### src/rtl/pb_debounce_multi.sv
// Multi-channel push-button conditioner: per-channel 2-flop synchroniser, shared sample tick,
// SAMPLES-deep qualification window, and one-cycle press / release / long-press pulses.
module pb_debounce_multi #(
  parameter int N_CH       = 4,
  parameter int CLK_DIV    = 50000,
  parameter int SAMPLES    = 8,
  parameter int HOLD_TICKS = 1000
) (
  input  logic            clk_i,
  input  logic            rst_i,
  input  logic [N_CH-1:0] button_i,
  output logic [N_CH-1:0] button_out_o,
  output logic [N_CH-1:0] press_o,
  output logic [N_CH-1:0] release_o,
  output logic [N_CH-1:0] long_press_o,
  output logic            tick_o
);

  localparam int DIV_W = (CLK_DIV > 1) ? $clog2(CLK_DIV) : 1;
  localparam int HC_W  = $clog2(HOLD_TICKS + 1);
  localparam logic [DIV_W-1:0] DIV_LAST = DIV_W'(CLK_DIV - 1);
  localparam logic [HC_W-1:0]  HOLD_MAX = HC_W'(HOLD_TICKS);

  logic [N_CH-1:0]  s1_q;
  logic [N_CH-1:0]  s2_q;
  logic [DIV_W-1:0] div_q;
  logic [DIV_W-1:0] div_d;
  logic             tick;

  assign tick   = (div_q == DIV_LAST);
  assign div_d  = tick ? '0 : div_q + 1'b1;
  assign tick_o = tick;

  always_ff @(posedge clk_i) begin
    if (rst_i) begin
      s1_q  <= '0;
      s2_q  <= '0;
      div_q <= '0;
    end else begin
      s1_q  <= button_i;
      s2_q  <= s1_q;
      div_q <= div_d;
    end
  end

  for (genvar gi = 0; gi < N_CH; gi++) begin : g_ch
    // The oldest sample of the window is shifted out without ever being read,
    // so only SAMPLES-1 history bits are stored; the newest comes straight from s2.
    logic [SAMPLES-2:0] hist_q;
    logic [SAMPLES-2:0] hist_d;
    logic [SAMPLES-1:0] win;
    logic               lvl_q, lvl_d;
    logic               press_q, press_d;
    logic               rel_q, rel_d;
    logic               lp_q, lp_d;
    logic [HC_W-1:0]    hc_q, hc_d, hc_inc;

    assign win    = {hist_q, s2_q[gi]};
    assign hc_inc = hc_q + 1'b1;

    always_comb begin
      hist_d  = hist_q;
      lvl_d   = lvl_q;
      press_d = 1'b0;
      rel_d   = 1'b0;
      lp_d    = 1'b0;
      hc_d    = lvl_q ? hc_q : '0;
      if (tick) begin
        hist_d = win[SAMPLES-2:0];
        if (&win && !lvl_q) begin
          lvl_d   = 1'b1;
          press_d = 1'b1;
          hc_d    = '0;
        end else if (~|win && lvl_q) begin
          // A release on the tick that would have fired long_press wins.
          lvl_d = 1'b0;
          rel_d = 1'b1;
          hc_d  = '0;
        end else if (lvl_q && (hc_q < HOLD_MAX)) begin
          hc_d = hc_inc;
          lp_d = (hc_inc == HOLD_MAX);
        end
      end
    end

    always_ff @(posedge clk_i) begin
      if (rst_i) begin
        hist_q  <= '0;
        lvl_q   <= 1'b0;
        press_q <= 1'b0;
        rel_q   <= 1'b0;
        lp_q    <= 1'b0;
        hc_q    <= '0;
      end else begin
        hist_q  <= hist_d;
        lvl_q   <= lvl_d;
        press_q <= press_d;
        rel_q   <= rel_d;
        lp_q    <= lp_d;
        hc_q    <= hc_d;
      end
    end

    assign button_out_o[gi] = lvl_q;
    assign press_o[gi]      = press_q;
    assign release_o[gi]    = rel_q;
    assign long_press_o[gi] = lp_q;
  end

endmodule

### config.mk
export PLATFORM = asap7
export DESIGN_NAME = pb_debounce_multi
export DESIGN_NICKNAME = d
export VERILOG_FILES = /design/src/rtl/pb_debounce_multi.sv
export SDC_FILE = /design/constraint.sdc
export NUM_CORES = 1
export LEC_CHECK = 0
export BUFFER_PORTS_ARGS = -buffer_cell BUFx2_ASAP7_75t_R
export CAP_MARGIN = 5
export CORE_MARGIN = 1.5
export CORE_UTILIZATION = 65
export CORNER = BC
export DETAILED_ROUTE_END_ITERATION = 8
export GPL_TIMING_DRIVEN = 0
export PLACE_DENSITY = 0.92
export SYNTH_ARGS = -nofsm -noshare
export SYNTH_HDL_FRONTEND = slang
export SYNTH_SLANG_ARGS = --single-unit
### constraint.sdc
# times in ps, capacitances in fF
create_clock -name clk_i -period 320 [get_ports clk_i]
set_input_delay 96 -clock clk_i [delete_from_list [all_inputs] [get_ports clk_i]]
set_output_delay 96 -clock clk_i [all_outputs]
set_load 5 [all_outputs]
==> run summary, run 1 <==
Outcome - complete, no violations
Remaining global-route overflow - 0
Count of cells along the worst register-to-register path - 7
Number of design rule violations left after detail routing - 0
Crit-path max FO - 10
Data required time at the worst endpoint - 224 ps
H-tree levels - 3
Buffers from clock root to sink, at most - 2
Part of the cycle the worst path needs - 0.976
Worst path arrival time - 216 ps
Post-synthesis cell count - 545
Buffer type at the clock tree root - BUFx4
Share of async-settable or async-resettable flops after synthesis - 0
Pwr/cell area - 10300 nW/um2
Total chip power - 0.836 mW
Yosys top cell by area - DFFHQNx1
Area of all placed cells without fillers - 81.0 um2
Die area - 188 um2
Part of the Yosys area used for sequential elements - 0.421
Share of the core filled with cells in the final layout - 0.719
Post-synthesis sequential element count - 108
Skew-Pair Late Insertion Delay - 51 ps
Clock sink count - 108
Number of buffers added by the clock tree synthesis step - 9
Count of filler cells inserted in the layout - 504
RD Place Congestion - 0.533
Number of distinct library cells after synthesis - 35
CP top delay family - simple AND/OR/NAND/NOR gates
Final critical path time including I/O delays and setup - 312 ps
Site Rows - 39
Worst reg2reg endpoint - g_ch[3].hist_q[6]
Largest vdd supply drop - 4850 uV
Routed wirelength normalized by instance count - 1.91 um
Starting density of the core - 0.664
Layout cell share with drive strength beyond 1 - 0.282
Synthesized area per cell - 0.137 um2
Die extent in y - 13.7 um
Max-capacitance violation count - 0
Global-route wire length before repair - 2110 um
Synth Flop Type - DFFHQNx1
Number of port buffers - 21
Proportion of netlist area held by the largest area contributor - 0.421
Hold path startpoint - s1_q[2]
Global router's overall resource usage - 0.0827
Number of setup violations in the final report - 0
Hold violation total from the final report - 0
Slew @ Worst Pin - 60.0 ps
Vias in the first global route - 4659
Number of nets in the layout - 587
Clock transition at the registers of the reported paths - 23 ps
Library cell with the highest instance count after synthesis - DFFHQNx1
Final antenna-violating net count - 0
Area of the core - 113 um2
Sum of routed wire length over all layers - 1270 um
Sum of buffers and inverters on the critical path - 2
Cell Count, Final, Fillers Out - 664
Via total after detailed routing - 5128
Min-Delay Endpoint - s2_q[2]
Ratio of routed vias to standard cells - 7.72
Number of placed instances with taps included - 644
Crit. End Element - primary output
Slowest Stage Delay on Critical Path - 49 ps
Worst setup SP type - flop
Crit path kind - reg -> out
Largest clock skew in the final design - 4.02 ps
Number of nets in the synthesized netlist - 551
Final max-slew violation count - 0
Max-slew headroom at the worst pin - 0.813
Iteration count of the initial detailed-routing pass - 3
FF-to-FF Start - div_q[0]
Commonest cells in the netlist - DFFHQNx1 (108), INVx1 (45), AND3x1 (40)
Count of boundary I/O pins - 23
Antenna diode count - 0
Leak pwr - 49.1 nW
Area contributors post-synth - DFFHQNx1 (42%), OAI22x1 (5.5%), AND3x1 (4.7%), OR4x1 (3.7%), OR3x1 (3.4%)
Pin count of the biggest net entering global routing - 18
HPWL Detailed - 916 um
CTS tree - done
Type of the most critical hold path - reg -> reg
Worst reg-to-reg setup slack - 77 ps
Fmax achieved - 3200 MHz
Slowest library cell on the worst path - DFFHQNx1
RSZ-0062 raised after global routing - no
Placed instance area - 78.6 um2
Cell breakdown of the critical path - AND2x2 -> AND5x2 -> NAND2x2 -> INVx3 -> BUFx2
Mapped cell area - 74.8 um2
Worst Hold Depth - 1
P&R area growth vs syn - 8.33%
Setup TNS - 0 ps
Detailed Route Iter0 Violations - 145
Total number of yosys warnings - 1
Die width - 13.7 um
Quantity of hold-fixing buffers added after cts - 0
==> worst register-to-register path, delay by kind of cell, from the launching register on <==
kind                   cells  stage delay, ps
AO/OA/AOI/OAI              1              17
buffers and inverters      3              68
flip-flops                 1              54
AND/OR/NAND/NOR            3              92
==> sequential cells by signal (all words and copies together) (netlist names) <==
register,flops
g_ch.hc_q,40
g_ch.lp_q,4
g_ch.hist_q,28
s1_q,4
g_ch.lvl_q,4
div_q,16
g_ch.rel_q,4
g_ch.press_q,4
s2_q,4
==> repair_timing <==
item                                    4_1_cts  5_1_grt
setup buffers                                 2        2
gates resized for setup                       4        0
pin swaps                                     2        0
endpoints found under the hold margin         0        0
endpoints found under the setup margin        1        1
==> worst max-delay path by stage <==
stage	start	endpoint	slack, ps	cells past startpoint
2_1_floorplan	div_q[0]	tick_o	65	4
3_3_place_gp	div_q[0]	tick_o	23	5
6_report	div_q[10]	tick_o	8	5
5_1_grt	div_q[4]	tick_o	0.2	5
4_1_cts	div_q[11]	tick_o	2	5
3_5_place_dp	div_q[0]	tick_o	21	5
==> cell type report <==
class	instances	area, um2	share of cell area
buffer	41	3.40	0.0420
clock buffer	13	1.57	0.0194
clock inverter	3	0.321	0.00396
inverter	49	2.22	0.0274
multi-input combinational	347	37.8	0.467
sequential	108	31.5	0.389
tap	78	2.27	0.0281
timing repair buffer	25	1.88	0.0232
==> per-stage QoR <==
stage,hold WS [ps],setup slack (ps)
floorplan,32.8,65.3
detailed placement,33.0,21.0
global route,34.6,0.213
CTS,33.6,2.14
global placement,32.8,22.6
finish,33.8,7.70
==> kinds of logic (layout without fill, tap and decap cells) <==
kind of cell | after synthesis | count (layout) | share of synthesized area
xor+xnor | 14 | 14 | 0.0300
flops | 108 | 108 | 0.421
buf+inv | 90 | 131 | 0.0751
compound gates | 105 | 105 | 0.178
simple gates | 228 | 228 | 0.295
==> per-layer routing <==
metal	global-route usage	share of wire	wire length, um	vias to the layer above
M1	-	-	-	1998
M2	0.179	0.37	466	2783
M3	0.178	0.53	669	318
M4	0.0198	0.086	109	29
M5	0.0231	0.019	24	0
M6	0	0	0	0
M7	0	0	0	-
==> report_power, final <==
group          leakage (nW)  total, mW  internal (mW)  switching [mW]
Combinational          29.7     0.0225        0.00860          0.0139
Sequential             17.9      0.511          0.507         0.00318
Clock                  1.53      0.302          0.130           0.173
Total                  49.1      0.836          0.646           0.190
==> cell usage in the layout, fill, tap and decap left out, types with 2 or more instances in the layout <==
cell and instances:
OR3x1 29, AOI21x1 13, NOR3x1 4, OR2x2 16, NAND2x1 24, AO31x2 2
BUFx6f 4, OA31x2 2, NOR2x1 26, INVx1 45, OA211x2 5, OAI21x1 17
INVx5 2, AND5x1 8, AOI211x1 8, AND5x2 2, BUFx12 2, AND2x2 20
OA21x2 10, OR5x1 11, DFFHQNx1 105, OR4x1 27, BUFx2 51, DFFHQNx2 3
XOR2x2 12, AND3x1 40, OAI22x1 28, XNOR2x2 2, INVx2 3, BUFx4 9
AO21x1 18, BUFx3 12, AND4x1 17
Power figures use the tool's default switching activity.
==> inputs of run 2 (changes only) <==
- ABC_AREA: not set -> 1
==> run 2 against run 1 <==
Count of clock-buffer cells in the layout fell by 1; first-iteration DRC count fell by 43%; global-route usage rose by 0.35 points; sequential share of layout area fell by 6.7 points; core utilization fell by 0.72 points; via count rose by 12%; largest cell class unchanged; largest power group unchanged; highest routed layer unchanged.
==> run summary, run 2 <==
Outcome - complete, no violations
Worst reg2reg endpoint - g_ch[2].hist_q[5]
CP top delay family - simple AND/OR/NAND/NOR gates
Buffer type at the clock tree root - BUFx4
Routed wirelength normalized by instance count - 1.77 um (-7.5%)
Count of cells along the worst register-to-register path - 9 (+2)
Clock sink count - 108 (unchanged)
Post-synthesis cell count - 726 (+33%)
Global routing usage on M3 - 0.200 (+0.0220)
Hold path startpoint - s1_q[0]
Worst reg-to-reg setup slack - 78 ps (+2 ps)
Number of placed instances with taps included - 834 (+30%)
Fmax achieved - 3230 MHz (+0.91%)
Clock network fraction of total power - 0.315 (-0.047)
Number of nets in the synthesized netlist - 732 (+33%)
Most utilized layer in the global route result - M3
Number of setup violations in the final report - 0 (unchanged)
Total chip power - 0.788 mW (-5.7%)
Sum of buffers and inverters on the critical path - 2 (unchanged)
Ratio of routed vias to standard cells - 6.68 (-13%)
Die extent in y - 14.8 um (+8.1%)
Final max-slew violation count - 0 (unchanged)
Via total after detailed routing - 5755 (+12%)
Area of the core - 137 um2 (+22%)
Setup TNS - 0 ps (unchanged)
Slew @ Worst Pin - 77.9 ps (+17.9 ps)
Yosys top cell by area - DFFHQNx1
Part of the cycle the worst path needs - 0.967 (-0.00884)
P&R area growth vs syn - 7.28%
CTS tree - done
Flop pwr share - 0.646 (+0.035)
Leak pwr - 58.1 nW (+18%)
Synth Flop Type - DFFHQNx1
Post-synthesis sequential element count - 108 (unchanged)
Most used cells in the layout excluding fill and tap cells - NOR2x1 (117), INVx1 (105), DFFHQNx1 (104)
Clock transition at the registers of the reported paths - 22 ps (about the same)
Library cell with the highest instance count after synthesis - NOR2x1
Iteration count of the initial detailed-routing pass - 4 (+1)
Data required time at the worst endpoint - 224 ps (about the same)
Count of filler cells inserted in the layout - 660 (+31%)
Crit path setup slack, layout - 10.5 ps (+2.83 ps)
Site Rows - 43 (+10%)
Max-slew headroom at the worst pin - 0.757 (-0.0559)
Pwr/cell area - 8060 nW/um2 (-22%)
Worst path arrival time - 213 ps (-3 ps)
Skew-Pair Late Insertion Delay - 50 ps (about the same)
Int Power - 0.605 mW (-6.4%)
Number of design rule violations left after detail routing - 0 (unchanged)
Flip-flop count of the largest register, all copies and words added - 40 (unchanged)
Final critical path time including I/O delays and setup - 309 ps (-2.83 ps)
Commonest cells in the netlist - NOR2x1 (117), DFFHQNx1 (108), INVx1 (106)
Mapped cell area - 91.1 um2 (+22%)
Buffers from clock root to sink, at most - 2 (unchanged)
Largest registers in the final layout - g_ch.hc_q x40, g_ch.hist_q x28, div_q x16
RD Place Congestion - 0.561 (+5.2%)
Crit path kind - reg -> out
Global-route wire length before repair - 2560 um (+21%)
Min-Delay Endpoint - s2_q[0]
Detailed Route Iter0 Violations - 83 (-43%)
Final antenna-violating net count - 0 (unchanged)
H-tree levels - 3 (unchanged)
Vias in the first global route - 5707 (+22%)
Cell breakdown of the critical path - INVx2 -> NAND2x1 -> NOR2x1 -> NAND3x2 -> NOR2x2 -> BUFx3
Hold violation total from the final report - 0 (unchanged)
Pin count of the biggest net entering global routing - 16 (-2)
Area of all placed cells without fillers - 97.8 um2 (+21%)
Sum of routed wire length over all layers - 1520 um (+20%)
Combinational group share of total power - 0.038 (+0.011)
Number of buffers added by the clock tree synthesis step - 9 (unchanged)
Global Route M4 Usage - 0.0233 (+0.00356)
Crit-path max FO - 11 (+1)
Commonest non-fill, non-tap cell in the layout - NOR2x1
FF-to-FF Start - div_q[0]
Worst-case setup slack after placement - 19.6 ps (-1.45 ps)
Crit. End Element - primary output
Count of boundary I/O pins - 23 (unchanged)
Number of distinct library cells after synthesis - 33 (-5.7%)
Number of nets in the layout - 778 (+33%)
HPWL Detailed - 1170 um (+28%)
Synthesized area per cell - 0.126 um2 (-8.5%)
Area contributors post-synth - DFFHQNx1 (35%), NOR2x1 (11%), NAND2x1 (7.6%), NAND3x1 (5.3%), INVx1 (5.1%)
Global router's overall resource usage - 0.0862 (+0.00349)
Final-layout worst hold slack - 31.4 ps (-2.40 ps)
Net Switching - 0.183 mW (-3.4%)
Largest clock skew in the final design - 3.61 ps (-0.408 ps)
Slowest Stage Delay on Critical Path - 46 ps (-4 ps)
Share of the core filled with cells in the final layout - 0.712 (-0.00723)
Number of gates on the worst path with buffers counted - 6 (+1)
Cell Count, Final, Fillers Out - 861 (+30%)
Worst setup SP type - flop
Number of port buffers - 22 (+4.8%)
Total number of yosys warnings - 1 (unchanged)
M2 usage - 0.173 (-0.00575)
Type of the most critical hold path - reg -> reg
Switching power share of the total - 0.233 (+0.00562)
Proportion of netlist area held by the largest area contributor - 0.346 (-0.0757)
Layout cell share with drive strength beyond 1 - 0.222 (-0.0596)
Worst Hold Depth - 1 (unchanged)
Antenna diode count - 0 (unchanged)
Part of the Yosys area used for sequential elements - 0.346 (-0.0757)
Max-capacitance violation count - 0 (unchanged)
Most flops, register - g_ch.hc_q
Die width - 14.8 um (+8.1%)
Share of async-settable or async-resettable flops after synthesis - 0 (unchanged)
Placed instance area - 95.2 um2 (+21%)
Slowest library cell on the worst path - DFFHQNx1
Largest vdd supply drop - 3190 uV (-34%)
Remaining global-route overflow - 0 (unchanged)
Die area - 220 um2 (+17%)
Starting density of the core - 0.664 (about the same)
## run 2: changes by cell type after synthesis, moves of 18 or more
| cell | change |
|---|---|
| NOR2x1 | +91 |
| OAI22x1 | -18 |
| INVx1 | +61 |
| NOR3x1 | +18 |
| NAND3x1 | +30 |
| NAND2x1 | +55 |
| OR4x1 | -21 |
| AOI21x1 | +23 |
| OR3x1 | -22 |
## run 2: worst max-delay path by stage
stage	slack (ps)	from	endpoint
floorplan	59	div_q[0]	tick_o
global placement	22	div_q[0]	tick_o
detailed placement	20	div_q[0]	tick_o
CTS	0.2	div_q[14]	tick_o
global route	-0.3	div_q[14]	tick_o
finish	11	div_q[14]	tick_o
## run 2: layout make-up
class                           count  area, um2  share of cell area
Clock buffer                       12       1.18              0.0121
Multi-Input combinational cell    471       51.7               0.529
Sequential cell                   108       31.6               0.323
Inverter                          114       5.18              0.0529
Timing Repair Buffer               36       2.84              0.0291
Tap cell                           86       2.51              0.0257
Clock inverter                      2      0.146             0.00149
Buffer                             32       2.65              0.0271
## run 2: metal layers
layer	wire length (um)	up-vias
M5	20	0
M4	107	32
M2	544	3117
M6	0	0
M7	0	-
M3	849	214
M1	-	2392
## run 2: what timing repair did
| item | in CTS | in global routing |
|---|---|---|
| setup endpoints to repair | 1 | 1 |
| pin swaps | 4 | 3 |
| setup buffers | 9 | 5 |
| resized for setup | 1 | 5 |
| cloned | 0 | 0 |
| hold buffers | 0 | 0 |
## run 2: power groups by stage
stage	Clock [mW]	Combinational, mW	Sequential, mW
after floorplan	0	0.0227	0.530
after detailed placement	0	0.0276	0.531
after global placement	0	0.0272	0.530
after global routing	0.264	0.0313	0.509
final	0.249	0.0301	0.509
after CTS	0.251	0.0283	0.510
## run 2: logic make-up (layout without fill, tap and decap cells)
logic type | after synthesis | count (layout) | synth area share
simple gates | 332 | 332 | 0.371
buf+inv | 147 | 196 | 0.0870
compound gates | 119 | 119 | 0.161
flops | 108 | 108 | 0.346
xor+xnor | 20 | 20 | 0.0352
==> inputs of run 3 (changes only) <==
- CELL_PAD_IN_SITES_DETAIL_PLACEMENT: not set -> 0
- CELL_PAD_IN_SITES_GLOBAL_PLACEMENT: not set -> 2
- CORE_UTILIZATION: 65 -> 45
- PLACE_DENSITY: 0.92 -> 0.94
==> run 3 against run 2 <==
Clock skew up 0.54 ps; critical path depth rose by 1; sequential share of layout area fell by 0.79 points; global-route usage fell by 2.1 points; count of clock-buffer cells in the layout rose by 3; power up 19%; worst setup slack better by 1.4 ps; largest cell class unchanged; largest power group unchanged.
==> run summary, run 3 (same netlist as run 2, synthesis figures left out) <==
Topmost layer with routed signal wires - M5
Routed wirelength normalized by instance count - 1.77 um (about the same)
Final antenna-violating net count - 0 (unchanged)
Flip-flop count of the largest register, all copies and words added - 40 (unchanged)
FF-to-FF Start - div_q[1]
Vias in the first global route - 5696 (-0.19%)
Worst-case setup slack after placement - 18.4 ps (-1.18 ps)
Worst setup SP type - flop
Crit path setup slack, layout - 11.9 ps (+1.40 ps)
Die extent in y - 17.2 um (+16%)
Total chip power - 0.939 mW (+19%)
Hold violation total from the final report - 0 (unchanged)
Data required time at the worst endpoint - 224 ps (about the same)
Largest registers in the final layout - g_ch.hc_q x40, g_ch.hist_q x28, div_q x16
Max-capacitance violation count - 0 (unchanged)
Worst reg2reg endpoint - g_ch[3].hist_q[6]
Type of the most critical hold path - reg -> reg
Number of port buffers - 22 (unchanged)
Remaining global-route overflow - 0 (unchanged)
Layout cell share with drive strength beyond 1 - 0.228 (+0.00569)
Largest vdd supply drop - 3220 uV (+0.96%)
Critical path capture point - tick_o
Clock sink count - 108 (unchanged)
Slew @ Worst Pin - 77.2 ps (-0.698 ps)
Global-route wire length before repair - 2590 um (+1.3%)
Count of cells along the worst register-to-register path - 9 (unchanged)
Outcome - complete, no violations
Part of the cycle the worst path needs - 0.963 (-0.00438)
Number of nets in the layout - 783 (+0.64%)
Buffer type at the clock tree root - BUFx4
H-tree levels - 3 (unchanged)
HPWL Detailed - 1200 um (+2.3%)
M3 Wirelength - 823 um (-3.1%)
Final max-slew violation count - 0 (unchanged)
Crit-path max FO - 10 (-1)
Die width - 17.2 um (+16%)
Setup TNS - 0 ps (unchanged)
Global router's overall resource usage - 0.0656 (-0.0206)
Via total after detailed routing - 5765 (+0.17%)
Largest clock skew in the final design - 4.15 ps (+0.537 ps)
Crit path kind - reg -> out
Number of buffers added by the clock tree synthesis step - 9 (unchanged)
Most flops, register - g_ch.hc_q
RSZ-0062 raised after global routing - no
Ratio of routed vias to standard cells - 6.51 (-2.7%)
Worst path arrival time - 212 ps (about the same)
RD Place Congestion - 0.547 (-2.4%)
Number of design rule violations left after detail routing - 0 (unchanged)
Leak pwr - 60.5 nW (+4.1%)
Pin count of the biggest net entering global routing - 18 (+2)
P&R area growth vs syn - 9.92%
Crit. End Element - primary output
Buffers from clock root to sink, at most - 2 (unchanged)
CTS tree - done
Most used cells in the layout excluding fill and tap cells - NOR2x1 (117), INVx1 (105), DFFHQNx1 (105)
Sum of routed wire length over all layers - 1570 um (+3.0%)
Detailed Route Iter0 Violations - 138 (+66%)
Wire length on M4 - 74 um (-31%)
Antenna diode count - 0 (unchanged)
Fmax achieved - 3250 MHz (+0.45%)
Iteration count of the initial detailed-routing pass - 5 (+1)
Final critical path time including I/O delays and setup - 308 ps (-1.40 ps)
Area of the core - 199 um2 (+45%)
Clock transition at the registers of the reported paths - 24 ps (about the same)
Site Rows - 52 (+21%)
Starting density of the core - 0.457 (-0.207)
Die area - 297 um2 (+35%)
Pwr/cell area - 9370 nW/um2 (+16%)
Commonest non-fill, non-tap cell in the layout - NOR2x1
M2 routed wirelength after detailed routing - 643 um (+18%)
Count of boundary I/O pins - 23 (unchanged)
Worst setup path startpoint - div_q[14]
Max-slew headroom at the worst pin - 0.759 (+0.00218)
Worst reg-to-reg setup slack - 82 ps (+3 ps)
Skew-Pair Late Insertion Delay - 51 ps (about the same)
Count of filler cells inserted in the layout - 999 (+51%)
Number of setup violations in the final report - 0 (unchanged)
[run 3: changes by cell type in the layout (fill, tap and decap cells not counted)]
cell      before  now
BUFx12         0    3
BUFx2         47   45
BUFx24         0    2
BUFx3         19   23
BUFx6f         3    4
DFFHQNx1     104  105
DFFHQNx2       4    3
INVx3          4    2
INVx6          0    1
[run 3: report_power, final]
group	switching (mW)	total (mW)	leakage (nW)	internal, mW
logic	0.0189	0.0294	40.1	0.0104
clock network	0.176	0.400	2.47	0.224
registers	0.00240	0.509	17.9	0.507
total	0.197	0.939	60.5	0.742
[run 3: final cells by class]
type	instances	area, um2	share of cell area
clock inverters	1	0.117	0.00116
clock buffers	15	2.61	0.0261
inverters	114	5.18	0.0517
repair buffers	40	3.19	0.0319
flip-flops and latches	108	31.5	0.315
well taps	104	3.03	0.0303
multi-input cells	471	51.7	0.516
plain buffers	33	2.80	0.0279
[run 3: metal layers]
metal / GRT usage / vias to the layer above
M4: 0.0171 / 31
M1: - / 2404
M7: 0 / -
M5: 0.0141 / 0
M3: 0.142 / 155
M6: 0 / 0
M2: 0.142 / 3175
[run 3: critical path, stage by stage, from the launching register on]
cell and delay [ps]:
DFFHQNx1 42, INVx1 15, NAND2x1 15, NOR2x1 17
NAND3x2 18, NOR2x2 12, BUFx6f 19, BUFx3 19
[run 3: repair_timing]
action	CTS	global route
setup buffers	7	11
pin swaps	2	3
hold buffers	0	0
resized for setup	2	4
setup endpoints to repair	1	1
[run 3: stage by stage]
step / instance area (um2) / hold slack [ps] / cells / utilization
final: 100 / 30.9 / 886 / 0.502
after global routing: 100 / 32.3 / 886 / 0.502
after detailed placement: 95.8 / 33.4 / 852 / 0.480
after global placement: 95.8 / 33.0 / 852 / 0.480
after CTS: 99.1 / 31.0 / 875 / 0.497
after floorplan: 91.1 / 32.8 / 726 / -
[run 3: worst min path at each step]
| stage | from | end | slack, ps | depth (start not counted) |
|---|---|---|---|---|
| 6_report | s1_q[0] | s2_q[0] | 31 | 1 |
| 5_1_grt | s1_q[0] | s2_q[0] | 32 | 1 |
| 4_1_cts | s1_q[0] | s2_q[0] | 31 | 1 |
| 3_5_place_dp | s1_q[3] | s2_q[3] | 33 | 1 |
| 3_3_place_gp | s1_q[3] | s2_q[3] | 33 | 1 |
| 2_1_floorplan | s1_q[0] | s2_q[0] | 33 | 1 |
